<file path="src/rtl/cmp4_game_pkg.sv">
// Shared definitions for the comparator guessing game: state encoding,
// parameter legality check and the lt/gt/eq one-hot test.
package cmp4_game_pkg;

  typedef enum logic [2:0] {
    ST_EMPTY = 3'd0,
    ST_READY = 3'd1,
    ST_EVAL  = 3'd2,
    ST_WIN   = 3'd3,
    ST_LOSE  = 3'd4
  } state_e;

  localparam int unsigned MAX_TRIES_MIN = 1;
  localparam int unsigned MAX_TRIES_MAX = 7;

  function automatic bit max_tries_ok(input int unsigned n);
    return (n >= MAX_TRIES_MIN) && (n <= MAX_TRIES_MAX);
  endfunction

  function automatic logic cmp_onehot(input logic lt, input logic gt, input logic eq);
    return $onehot({lt, gt, eq});
  endfunction

endpackage

</file>
<file path="src/rtl/cmp4_guess_ctrl_try_counter.sv">
// Saturating 3-bit try counter with synchronous clear; clear wins over inc.
module try_counter
  import cmp4_game_pkg::*;
#(
  parameter int unsigned MAX = 5
) (
  input  logic       clk_i,
  input  logic       rst_i,
  input  logic       clr_i,
  input  logic       inc_i,
  output logic [2:0] count_o,
  output logic       at_max_o
);

  logic [2:0] cnt_q, cnt_d;

  assign at_max_o = (cnt_q == 3'(MAX));
  assign count_o  = cnt_q;

  always_comb begin
    cnt_d = cnt_q;
    if (clr_i) begin
      cnt_d = '0;
    end else if (inc_i && !at_max_o) begin
      cnt_d = cnt_q + 3'd1;
    end
  end

  always_ff @(posedge clk_i or posedge rst_i) begin
    if (rst_i) begin
      cnt_q <= '0;
    end else begin
      cnt_q <= cnt_d;
    end
  end

endmodule

</file>
<file path="src/rtl/cmp4_guess_ctrl.sv">
// Number-guessing round controller wrapped around an external 4-bit
// comparator: drives its operands, samples lt/gt/eq one cycle later.
module cmp4_guess_ctrl
  import cmp4_game_pkg::*;
#(
  parameter int unsigned MAX_TRIES = 5
) (
  input  logic       clk,
  input  logic       rst,
  input  logic       load_secret,
  input  logic [3:0] secret,
  input  logic       guess_valid,
  input  logic [3:0] guess,
  output logic [3:0] cmp_a,
  output logic [3:0] cmp_b,
  input  logic       cmp_lt,
  input  logic       cmp_gt,
  input  logic       cmp_eq,
  output logic       busy,
  output logic       hint_hi,
  output logic       hint_lo,
  output logic       win,
  output logic       lose,
  output logic [2:0] tries,
  output logic       cmp_err
);

  if (!max_tries_ok(MAX_TRIES)) begin : g_bad_max_tries
    $error("cmp4_guess_ctrl: MAX_TRIES must be in 1..7");
  end

  state_e     state_q;
  logic [3:0] cmp_a_q, cmp_b_q;
  logic       busy_q, hint_hi_q, hint_lo_q, win_q, lose_q, cmp_err_q;
  logic       res_ok, last_try, at_max, cnt_clr, cnt_inc;

  assign res_ok   = cmp_onehot(cmp_lt, cmp_gt, cmp_eq);
  assign last_try = (tries == 3'(MAX_TRIES - 1));
  assign cnt_clr  = load_secret && (state_q != ST_EVAL);
  assign cnt_inc  = (state_q == ST_EVAL) && res_ok;

  try_counter #(.MAX(MAX_TRIES)) u_try_counter (
    .clk_i    (clk),
    .rst_i    (rst),
    .clr_i    (cnt_clr),
    .inc_i    (cnt_inc),
    .count_o  (tries),
    .at_max_o (at_max)
  );

  always_ff @(posedge clk or posedge rst) begin
    if (rst) begin
      state_q   <= ST_EMPTY;
      cmp_a_q   <= '0;
      cmp_b_q   <= '0;
      busy_q    <= 1'b0;
      hint_hi_q <= 1'b0;
      hint_lo_q <= 1'b0;
      win_q     <= 1'b0;
      lose_q    <= 1'b0;
      cmp_err_q <= 1'b0;
    end else begin
      case (state_q)
        ST_EMPTY, ST_READY, ST_WIN, ST_LOSE: begin
          if (load_secret) begin
            cmp_b_q   <= secret;
            hint_hi_q <= 1'b0;
            hint_lo_q <= 1'b0;
            win_q     <= 1'b0;
            lose_q    <= 1'b0;
            state_q   <= ST_READY;
          end else if ((state_q == ST_READY) && guess_valid && !at_max) begin
            cmp_a_q <= guess;
            busy_q  <= 1'b1;
            state_q <= ST_EVAL;
          end
        end
        ST_EVAL: begin
          busy_q <= 1'b0;
          // tries is still the pre-increment value here, hence last_try = MAX-1
          if (!res_ok) begin
            cmp_err_q <= 1'b1;
            state_q   <= ST_READY;
          end else if (cmp_eq) begin
            hint_hi_q <= 1'b0;
            hint_lo_q <= 1'b0;
            win_q     <= 1'b1;
            state_q   <= ST_WIN;
          end else begin
            hint_hi_q <= cmp_gt;
            hint_lo_q <= cmp_lt;
            if (last_try) begin
              lose_q  <= 1'b1;
              state_q <= ST_LOSE;
            end else begin
              state_q <= ST_READY;
            end
          end
        end
        default: begin
          busy_q  <= 1'b0;
          state_q <= ST_EMPTY;
        end
      endcase
    end
  end

  assign cmp_a   = cmp_a_q;
  assign cmp_b   = cmp_b_q;
  assign busy    = busy_q;
  assign hint_hi = hint_hi_q;
  assign hint_lo = hint_lo_q;
  assign win     = win_q;
  assign lose    = lose_q;
  assign cmp_err = cmp_err_q;

endmodule

</file>
<file path="config.mk">
export PLATFORM = ihp-sg13g2
export DESIGN_NAME = cmp4_guess_ctrl
export DESIGN_NICKNAME = d
export VERILOG_FILES = /design/src/rtl/cmp4_game_pkg.sv /design/src/rtl/cmp4_guess_ctrl_try_counter.sv /design/src/rtl/cmp4_guess_ctrl.sv
export SDC_FILE = /design/constraint.sdc
export NUM_CORES = 1
export LEC_CHECK = 0
export ABC_AREA = 1
export BUFFER_PORTS_ARGS = -buffer_cell sg13g2_buf_2
export CAP_MARGIN = 20
export CORE_AREA = 18 18 81 84
export DETAILED_ROUTE_END_ITERATION = 12
export DIE_AREA = 0 0 99 102
export PLACE_DENSITY = 0.73
export SETUP_SLACK_MARGIN = 0.2
export SLEW_MARGIN = 10
export SYNTH_ARGS = -nofsm -noshare
export SYNTH_HDL_FRONTEND = slang
export SYNTH_SLANG_ARGS = --single-unit
</file>
<file path="constraint.sdc">
create_clock -name clk -period 1.9 [get_ports clk]
set_clock_uncertainty 0.15 [all_clocks]
set_input_delay 0.095 -clock clk [delete_from_list [all_inputs] [get_ports clk]]
set_output_delay 0.095 -clock clk [all_outputs]
set_load 0.01 [all_outputs]
</file>
==> results.cfg, run 1 <==
[run_status]
outcome = finished, final reports clean

[synth]
synth_mux_area_share_pct = 8.36
synth.ff_latch_count = 20
ys_top_cells_by_area = sg13g2_dfrbpq_1 (56%), sg13g2_mux2_1 (8.4%), sg13g2_nand2_1 (5.0%)
synth.net_count = 112
share_of_the_synthesized_area_in_compound_gates_ao_oa_aoi_oai_pct = 4.07
synth-warning-count = 1
synth_ff_type = sg13g2_dfrbpq_1
gate_count_post_synth = 97
synth_comb_area_leader = simple AND/OR/NAND/NOR gates
ys_types = 23
synth.top_cells.by_count = sg13g2_dfrbpq_1 (20), sg13g2_nand2_1 (12), sg13g2_nor2_1 (10)
synth-seq-area-share_pct = 56.4
post_synth_and_or_nand_nor_area_fraction_pct = 26.3
yosysTopAreaCellShare_pct = 56.4
synth_area_um2 = 1740
syn-mean-instance-area_um2 = 17.9
yosys.area_share.xor_xnor_pct = 0.836
yosysTopAreaCell = sg13g2_dfrbpq_1
synth.most_common_cell = sg13g2_dfrbpq_1

[placement]
place.gp.congestion = 0.490
numPlacedInstances = 131
placement.cell_area_um2 = 2040
io_buffers = 31
dp_hpwl_um = 2560

[timing]
rsz0062_at_grt = no
final-hold-violation-count = 0
drv_fanout = 0
f_max_ghz = 0.660
min_period_ps = 1520
worst_pin_slew_ps = 222
final.setup.tns_ps = 0
finalSetupViolations = 0
final.hold.worst_slack_ps = 13.8
drv_slew = 0
final.period_utilization_pct = 79.8
relative_slew_slack_pct = 91.2

[critical_path]
worstSetupEndpointType = flip-flop
type_of_origin_of_the_critical_path = input pin
timing.setup.critical_path_class = input pin to flip-flop
cp.arrival_ps = 1450
worstPathRequired_ps = 1830
critical_path_peak_fanout = 5

[route]
first_iter_violations = 61
vias_per_cell = 5.41
amount_of_wire_on_metal4_after_detailed_routing_um = 36
wirelength_metal2_um = 1690
metal3WireLength_um = 1590
drtAntennaViolNets = 0
routed.top_layer = Metal4
drc = 0
wire_per_inst_um = 22.4
dr.pass1.iters = 4
detail_route.wirelength_um = 3320
via_count = 800

[die]
n_tap_cell = 0
design.core.area_um2 = 4010
die_w_um = 99
placement_row_count = 17
io-pin-count = 32
dieHeight_um = 102
initial_core_util_pct = 43.3
dieArea_um2 = 10100

[clocking]
cts_inserted_buffers = 5
clkLatencyLatePin_ps = 200
postCtsSetupRepairBufs = 0
clk_path_buf_depth = 2
clkTransAtPathRegs_ps = 60
cts.root.buffer_cell = sg13g2_buf_2
tritoncts_clock_tree = done
cts.htree.levels = 2
clock-sinks = 20
post_cts_resized = 0

[power_and_ir_drop]
max-vdd-ir-drop_mv = 2.43
cellLeakagePower_nw = 123
power_density_nw_per_um2 = 468
power_mw = 1.07

[global_route]
global_route_wire_length_before_repair_um = 5410
grt_antenna_before_repair = 0
grt_pass1_vias = 881
gr-total-overflow = 0
track_usage_pct = 4.92
maximum_number_of_pins_on_one_net_before_global_route_repair = 9

[final_layout]
finish.instance_area_um2 = 2280
fraction_of_final_layout_cells_sized_beyond_drive_strength_1_pct = 35.8
syn_to_final_growth_pct = 31.3
n_antenna_cell = 0
final_cell_count_no_fill = 148
finalNetCount = 165

[run]
cap_viol_max_count = 0

[min_path]
worst_hold_path_type = input pin to flip-flop
-- flip-flops by register name (all words and copies together), names as in the netlist --
| register | flops |
|---|---|
| busy | 1 |
| hint_hi | 1 |
| cmp_err | 1 |
| cmp_a | 4 |
| u_try_counter.count_o | 3 |
| hint_lo | 1 |
| cmp_b | 4 |
| state_q | 3 |
| win | 1 |
| lose | 1 |
-- worst max-delay path, cell delays in order --
cell and delay [ps]:
sg13g2_dlygate4sd3_1 360, sg13g2_buf_2 90, sg13g2_nor2_1 90, sg13g2_nand2_1 90
sg13g2_nand2_2 60, sg13g2_nand2_2 100, sg13g2_nand2_2 80, sg13g2_nand3_1 70
sg13g2_dlygate4sd3_1 390, sg13g2_nand2_1 30
-- logic make-up (layout without fill, tap and decap cells) --
logic type | count (synthesis) | after routing
DFF | 20 | 20
and+or+nand+nor | 50 | 50
buffers and inverters | 11 | 62
AOI/OAI and AO/OA | 7 | 7
xor gates and xnor gates | 1 | 1
muxes | 8 | 8
-- cell usage in the layout, fill, tap and decap left out --
master	n
sg13g2_o21ai_1	2
sg13g2_nor3_2	2
sg13g2_inv_4	1
sg13g2_a21oi_1	3
sg13g2_nor2b_2	1
sg13g2_nor2b_1	5
sg13g2_buf_1	3
sg13g2_nor2_1	10
sg13g2_nand2_2	7
sg13g2_nor2_2	2
sg13g2_inv_2	2
sg13g2_or2_1	1
sg13g2_nand3_1	6
sg13g2_nand2b_1	1
sg13g2_nand2b_2	1
sg13g2_inv_1	8
sg13g2_buf_2	36
sg13g2_a21oi_2	1
sg13g2_nand2_1	12
sg13g2_nand3b_1	1
sg13g2_a22oi_1	1
sg13g2_xnor2_1	1
sg13g2_dlygate4sd3_1	12
sg13g2_mux2_1	8
sg13g2_dfrbpq_1	20
sg13g2_nor3_1	1
-- cell type report --
type                            count  area, um2
Timing Repair Buffer               46        499
Fill cell                         223       1730
Multi-Input combinational cell     66        688
Clock buffer                        5       45.4
Inverter                           11       68.9
Sequential cell                    20        980
-- routing by layer --
metal   up-vias  GRT usage, %
Metal4        0             0
Metal1      431             -
Metal3        7          8.21
Metal5        -             0
Metal2      362          11.8
-- stage by stage --
step	utilization [%]	setup WS (ps)
floorplan	-	902
global placement	50.9	861
detailed placement	50.9	812
CTS	56.9	399
global route	56.9	311
finish	56.9	384
-- path summary, 6_finish.rpt --
check,cells past startpoint,start,slack (ps),end
min reg2reg,2,win,150,win
min,4,load_secret,10,busy
max in group asynchronous,4,rst,1100,win
min in group asynchronous,2,rst,100,u_try_counter.count_o[0]
max,10,cmp_lt,380,hint_hi
max reg2reg,6,state_q[0],460,hint_hi
-- where the power goes --
group | internal, mW | total (mW) | switching (mW)
logic | 0.117 | 0.219 | 0.102
clock network | 0.0523 | 0.138 | 0.0853
registers | 0.676 | 0.711 | 0.0344
total | 0.845 | 1.07 | 0.222
-- timing repair --
action | 4_1_cts | 5_1_grt
hold buffers | 12 | 0
hold endpoints to repair | 10 | 0
setup endpoints to repair | 0 | 0
No activity file was read; power rests on OpenSTA's default activity.
==> run 2, diff against run 1 <==
--- a/config.mk
+++ b/config.mk
@@ -5,13 +5,13 @@
 export SDC_FILE = /design/constraint.sdc
 export NUM_CORES = 1
 export LEC_CHECK = 0
-export ABC_AREA = 1
+export ABC_AREA = 0
 export BUFFER_PORTS_ARGS = -buffer_cell sg13g2_buf_2
 export CAP_MARGIN = 20
 export CORE_AREA = 18 18 81 84
 export DETAILED_ROUTE_END_ITERATION = 12
 export DIE_AREA = 0 0 99 102
-export PLACE_DENSITY = 0.73
+export PLACE_DENSITY = 0.76
 export SETUP_SLACK_MARGIN = 0.2
 export SLEW_MARGIN = 10
 export SYNTH_ARGS = -nofsm -noshare
==> constraint.sdc (replaced) <==
create_clock -name clk -period 1.35 [get_ports clk]
set_clock_uncertainty 0.15 [all_clocks]
set_input_delay 0.0675 -clock clk [delete_from_list [all_inputs] [get_ports clk]]
set_output_delay 0.0675 -clock clk [all_outputs]
set_load 0.01 [all_outputs]
==> run 2 against run 1 <==
- clock-buffer cell count stayed put
- clock power is 36% higher
- sequential share of layout area about the same
- highest routed layer unchanged
- cell area is 0.48% higher
- non-clock buffer count did not move
- total power is 45% higher
- core utilization increased by 0.27 points
- critical path depth down 5
- combinational power grew 55%
- register-to-register slack got worse by 190 ps
==> results.cfg, run 2 <==
[die]
dieArea_um2 = 10100
dieHeight_um = 102
design.core.area_um2 = 4010
die_w_um = 99
initial_core_util_pct = 43.5
placement_row_count = 17
io-pin-count = 32
n_tap_cell = 0

[global_route]
track_usage_pct = 5.05
grt_pass1_vias = 903
maximum_number_of_pins_on_one_net_before_global_route_repair = 9
global_route_wire_length_before_repair_um = 5550
gr-total-overflow = 0
grt_antenna_before_repair = 0

[route]
drtAntennaViolNets = 0
vias_per_cell = 5.73
detail_route.wirelength_um = 3370
drc = 0
dr.pass1.iters = 4
first_iter_violations = 54
via_count = 819
wire_per_inst_um = 23.6

[clocking]
clock-sinks = 20
clkLatencyLatePin_ps = 190
clk_path_buf_depth = 2
cts.htree.levels = 2
cts_inserted_buffers = 5
clkTransAtPathRegs_ps = 60
tritoncts_clock_tree = done
cts.root.buffer_cell = sg13g2_buf_2

[critical_path]
worstSetupEndpointType = flip-flop
critical_path_cell_list = dlygate4sd3_1, buf_2, mux2_2, nand4_1, mux2_1
timing.setup.critical_path_class = input pin to flip-flop
timing.critical_path.slowest_stage_cell = sg13g2_dlygate4sd3_1
critical_path_peak_fanout = 7
critical-path-top-delay-family = buffers and inverters
type_of_origin_of_the_critical_path = input pin
worst-path-buf-inv = 2
worstPathRequired_ps = 1270
cp.arrival_ps = 1030
cpPeakStageDelay_ps = 360

[timing]
drv_slew = 0
worst_pin_slew_ps = 217
relative_slew_slack_pct = 91.4
rsz0062_at_grt = no
finalSetupViolations = 0
drv_fanout = 0
min_period_ps = 1110
f_max_ghz = 0.903
final.setup.tns_ps = 0
final.period_utilization_pct = 82.0
setup_ws_ps = 243
final-hold-violation-count = 0

[power_and_ir_drop]
cellLeakagePower_nw = 121
max-vdd-ir-drop_mv = 4.53
power_density_nw_per_um2 = 676

[min_path]
worst_hold_path_type = input pin to flip-flop

[synth]
syn-mean-instance-area_um2 = 18.8
synth_ff_type = sg13g2_dfrbpq_1
yosysTopAreaCell = sg13g2_dfrbpq_1
synth.ff_latch_count = 20
synth-warning-count = 1
yosysTopAreaCellShare_pct = 56.1
synth.net_count = 108
synth-seq-area-share_pct = 56.1
ys_types = 22
gate_count_post_synth = 93
ys_top_cells_by_area = sg13g2_dfrbpq_1 (56%), sg13g2_mux2_1 (11%), sg13g2_a21oi_1 (5.7%)
synth_area_um2 = 1750
synth.most_common_cell = sg13g2_dfrbpq_1
synth.top_cells.by_count = sg13g2_dfrbpq_1 (20), sg13g2_a21oi_1 (11), sg13g2_mux2_1 (11)

[final_layout]
syn_to_final_growth_pct = 31.3
fraction_of_final_layout_cells_sized_beyond_drive_strength_1_pct = 29.4
n_antenna_cell = 0
finalNetCount = 160
most_common_library_cell_in_the_layout_ignoring_fill_and_taps = sg13g2_buf_2
layout_common_cells = sg13g2_buf_2 (36), sg13g2_dfrbpq_1 (18), sg13g2_dlygate4sd3_1 (13)

[placement]
io_buffers = 31
place.gp.congestion = 0.487
worst_slack_after_detailed_placement_ps = 250

[run_status]
outcome = finished, final reports clean

[run]
cap_viol_max_count = 0
[run 2: changes by cell type in the layout (fill, tap and decap cells not counted), sizes merged, moves of 4 or more]
cell,previous run,this run
a21oi,4,11
mux2,8,12
nand2,19,3
nor2,12,8
nor2b,6,1
o21ai,2,7
[run 2: worst paths after layout]
kind                             from  cells past startpoint  slack (ps)                        to
max in group asynchronous         rst                      3         690                  cmp_a[1]
min in group asynchronous         rst                      2          70                  cmp_b[0]
min                            cmp_gt                      4          20                state_q[1]
max                            cmp_eq                      5         240  u_try_counter.count_o[2]
min reg2reg                   cmp_err                      2         140                   cmp_err
max reg2reg                state_q[1]                      3         270                state_q[2]
[run 2: cells by family (layout without fill, tap and decap cells)]
family,count (synthesis),after routing,synth area share [%]
AND/OR/NAND/NOR,26,26,13.3
multiplexers,12,12,12.6
flip-flops,20,20,56.1
buffers and inverters,11,61,3.95
XOR/XNOR,1,1,0.832
AO/OA/AOI/OAI,23,23,13.2
[run 2: what timing repair did]
item                                   in CTS  in global routing
setup buffers                               0                  0
gates resized for setup                     0                  3
hold buffers                               13                  0
setup endpoints to repair                   0                  7
endpoints found under the hold margin      14                  0
[run 2: cell type report]
class | instances | area [um2]
Fill cell | 220 | 1720
Sequential cell | 20 | 983
Multi-Input combinational cell | 62 | 700
Timing Repair Buffer | 46 | 508
Inverter | 10 | 54.4
Clock buffer | 5 | 45.4
[run 2: layer usage]
| metal | wire length [um] | track usage, % |
|---|---|---|
| Metal2 | 1760 | 12.4 |
| Metal3 | 1550 | 8.21 |
| Metal4 | 58 | 0 |
| Metal5 | 0 | 0 |
[run 2: tightest hold or removal path, cell delays in order]
cell            delay, ps
sg13g2_buf_2           80
sg13g2_nor2_1          50
sg13g2_nand3_1         70
sg13g2_nand2_1         50
[run 2: per-stage QoR]
stage | utilization (%) | cell area, um2 | hold WS, ps | power, mW | std cells
floorplan | - | 1750 | -0.961 | 1.21 | 93
global placement | 50.5 | 2030 | 110 | 1.33 | 125
detailed placement | 50.5 | 2030 | 111 | 1.34 | 125
CTS | 57.0 | 2280 | 11.8 | 1.55 | 143
global route | 57.1 | 2290 | 7.90 | 1.63 | 143
finish | 57.1 | 2290 | 20.2 | 1.55 | 143
[run 2: report_power, final]
| part | switching, mW | total [mW] | internal (mW) |
|---|---|---|---|
| Combinational | 0.148 | 0.339 | 0.191 |
| Clock | 0.113 | 0.187 | 0.0735 |
| Sequential | 0.0571 | 1.02 | 0.967 |
| Total | 0.318 | 1.55 | 1.23 |
==> run 3, diff against run 2 <==
==> constraint.sdc (replaced) <==
create_clock -name clk -period 0.9 [get_ports clk]
set_clock_uncertainty 0.15 [all_clocks]
set_input_delay 0.045 -clock clk [delete_from_list [all_inputs] [get_ports clk]]
set_output_delay 0.045 -clock clk [all_outputs]
set_load 0.01 [all_outputs]
==> run 3 against run 2 <==
- the run now ends with hold timing, setup timing unresolved
- largest power group unchanged
- core utilization increased by 9.5 points
- global-route usage increased by 0.58 points
- setup slack got worse by 400 ps
- sequential cell count unchanged
- highest routed layer unchanged
- clock-buffer cell count increased by 3
- largest cell class unchanged
- sequential power increased by 50%
- critical path type is now flip-flop to flip-flop
- critical endpoint is now cmp_b[2]
- wire length increased by 15%
- cell area increased by 17%
- non-clock buffer count increased by 29
- die area unchanged
==> results.cfg, run 3 (same netlist as run 2, synthesis figures left out) <==
[clocking]
clock-sinks = 20
cts_hold_repair.buffers = 8
cts_inserted_buffers = 5
cts.htree.levels = 2
cts.root.buffer_cell = sg13g2_buf_2
clk_path_buf_depth = 2
clkLatencyLatePin_ps = 200
tritoncts_clock_tree = done
clkTransAtPathRegs_ps = 60

[route]
via_count = 931
dr.pass1.iters = 4
routed.top_layer = Metal4
wire_per_inst_um = 22.2
drc = 0
amount_of_wire_on_metal4_after_detailed_routing_um = 74
vias_per_cell = 5.32
first_iter_violations = 115
wirelength_metal2_um = 2220
detail_route.wirelength_um = 3890
metal3WireLength_um = 1600
drtAntennaViolNets = 0

[timing]
relative_slew_slack_pct = 93.3
final.hold.worst_slack_ps = -59.8
drv_fanout = 0
finalSetupViolations = 19
rsz0062_at_grt = yes
min_period_ps = 1050
worst_pin_slew_ps = 169
final-hold-violation-count = 9
final.period_utilization_pct = 117
setup_ws_ps = -154
f_max_ghz = 0.949
drv_slew = 0

[critical_path]
cp.arrival_ps = 990
regToRegSetupSlack_ps = -150
worstSetupEndpointType = flip-flop
reg2reg_from = state_q[0]
timing.setup.critical_path_class = flip-flop to flip-flop
worstPathRequired_ps = 840
worstReg2RegEnd = cmp_b[2]
timing.reg2reg.worst_path_depth = 3
critical_path_peak_fanout = 6
type_of_origin_of_the_critical_path = flip-flop

[die]
placement_row_count = 17
dieHeight_um = 102
io-pin-count = 32
dieArea_um2 = 10100
n_tap_cell = 0
design.core.area_um2 = 4010
die_w_um = 99
initial_core_util_pct = 43.5

[power_and_ir_drop]
max-vdd-ir-drop_mv = 4.31
power_mw = 2.59
power_density_nw_per_um2 = 968
cellLeakagePower_nw = 107

[global_route]
gr-total-overflow = 0
track_usage_pct = 5.63
grt_pass1_vias = 925
global_route_wire_length_before_repair_um = 6030
maximum_number_of_pins_on_one_net_before_global_route_repair = 9
grt_antenna_before_repair = 0

[final_layout]
syn_to_final_growth_pct = 53.2
fraction_of_final_layout_cells_sized_beyond_drive_strength_1_pct = 37.1
n_antenna_cell = 0
finalNetCount = 189
layout_common_cells = sg13g2_buf_2 (34), sg13g2_buf_1 (32), sg13g2_dfrbpq_1 (12)
most_common_library_cell_in_the_layout_ignoring_fill_and_taps = sg13g2_buf_2
fillers = 193

[placement]
worst_slack_after_detailed_placement_ps = -142
dp_hpwl_um = 2810
io_buffers = 31
place.gp.congestion = 0.490

[min_path]
hold_path_end = state_q[2]
hold_path_depth = 3
worst_hold_path_type = input pin to flip-flop
hold_path.startpoint = load_secret

[run_status]
outcome = finished, violations left
failed_checks = hold timing, setup timing

[run]
cap_viol_max_count = 0
==> run 3: changes by cell type in the layout (fill, tap and decap cells not counted), sizes merged <==
cell         before  now
dlygate4sd3      13    8
buf              38   75
==> run 3: layout make-up <==
cell class	instances	area, um2	area share [%]
Inverter	10	56.2	2.10
Sequential cell	20	994	37.2
Timing Repair Buffer	75	816	30.5
Multi-Input combinational cell	62	740	27.7
Clock buffer	8	67.1	2.51
==> run 3: per-stage QoR <==
| stage | utilization (%) | setup TNS [ps] | cell area, um2 | std cells |
|---|---|---|---|---|
| 6_report | 66.7 | -1900 | 2670 | 175 |
| 5_1_grt | 66.7 | -2810 | 2670 | 175 |
| 4_1_cts | 63.3 | -1570 | 2540 | 166 |
| 3_5_place_dp | 55.1 | -1540 | 2210 | 147 |
| 3_3_place_gp | 55.1 | -965 | 2210 | 147 |
| 2_1_floorplan | - | -453 | 1770 | 93 |
==> run 3: worst max path at each step <==
stage | from | end
2_1_floorplan | state_q[0] | cmp_b[0]
3_3_place_gp | state_q[0] | cmp_b[0]
3_5_place_dp | state_q[0] | cmp_b[2]
4_1_cts | state_q[0] | cmp_b[2]
5_1_grt | state_q[0] | cmp_b[2]
6_report | state_q[0] | cmp_b[2]
==> run 3: what timing repair did <==
item                                    in CTS  in global routing
endpoints found under the setup margin      23                 37
setup buffers                                3                  9
resized for setup                           13                 11
pin swaps                                    5                  2
endpoints found under the hold margin       17                  9
==> run 3: critical path, stage by stage (launching register included) <==
cell	delay, ps
sg13g2_dfrbpq_2	220
sg13g2_mux2_2	200
sg13g2_nor2_2	160
sg13g2_mux2_1	200
==> run 3: report_power, final <==
part | switching, mW | internal, mW
combinational | 0.296 | 0.422
sequential | 0.0763 | 1.45
clock | 0.193 | 0.148
==> run 3: routing by layer <==
metal,vias up,GRT usage [%]
Metal2,412,14.8
Metal3,20,7.99
Metal1,499,-
Metal5,-,0
Metal4,0,0.470
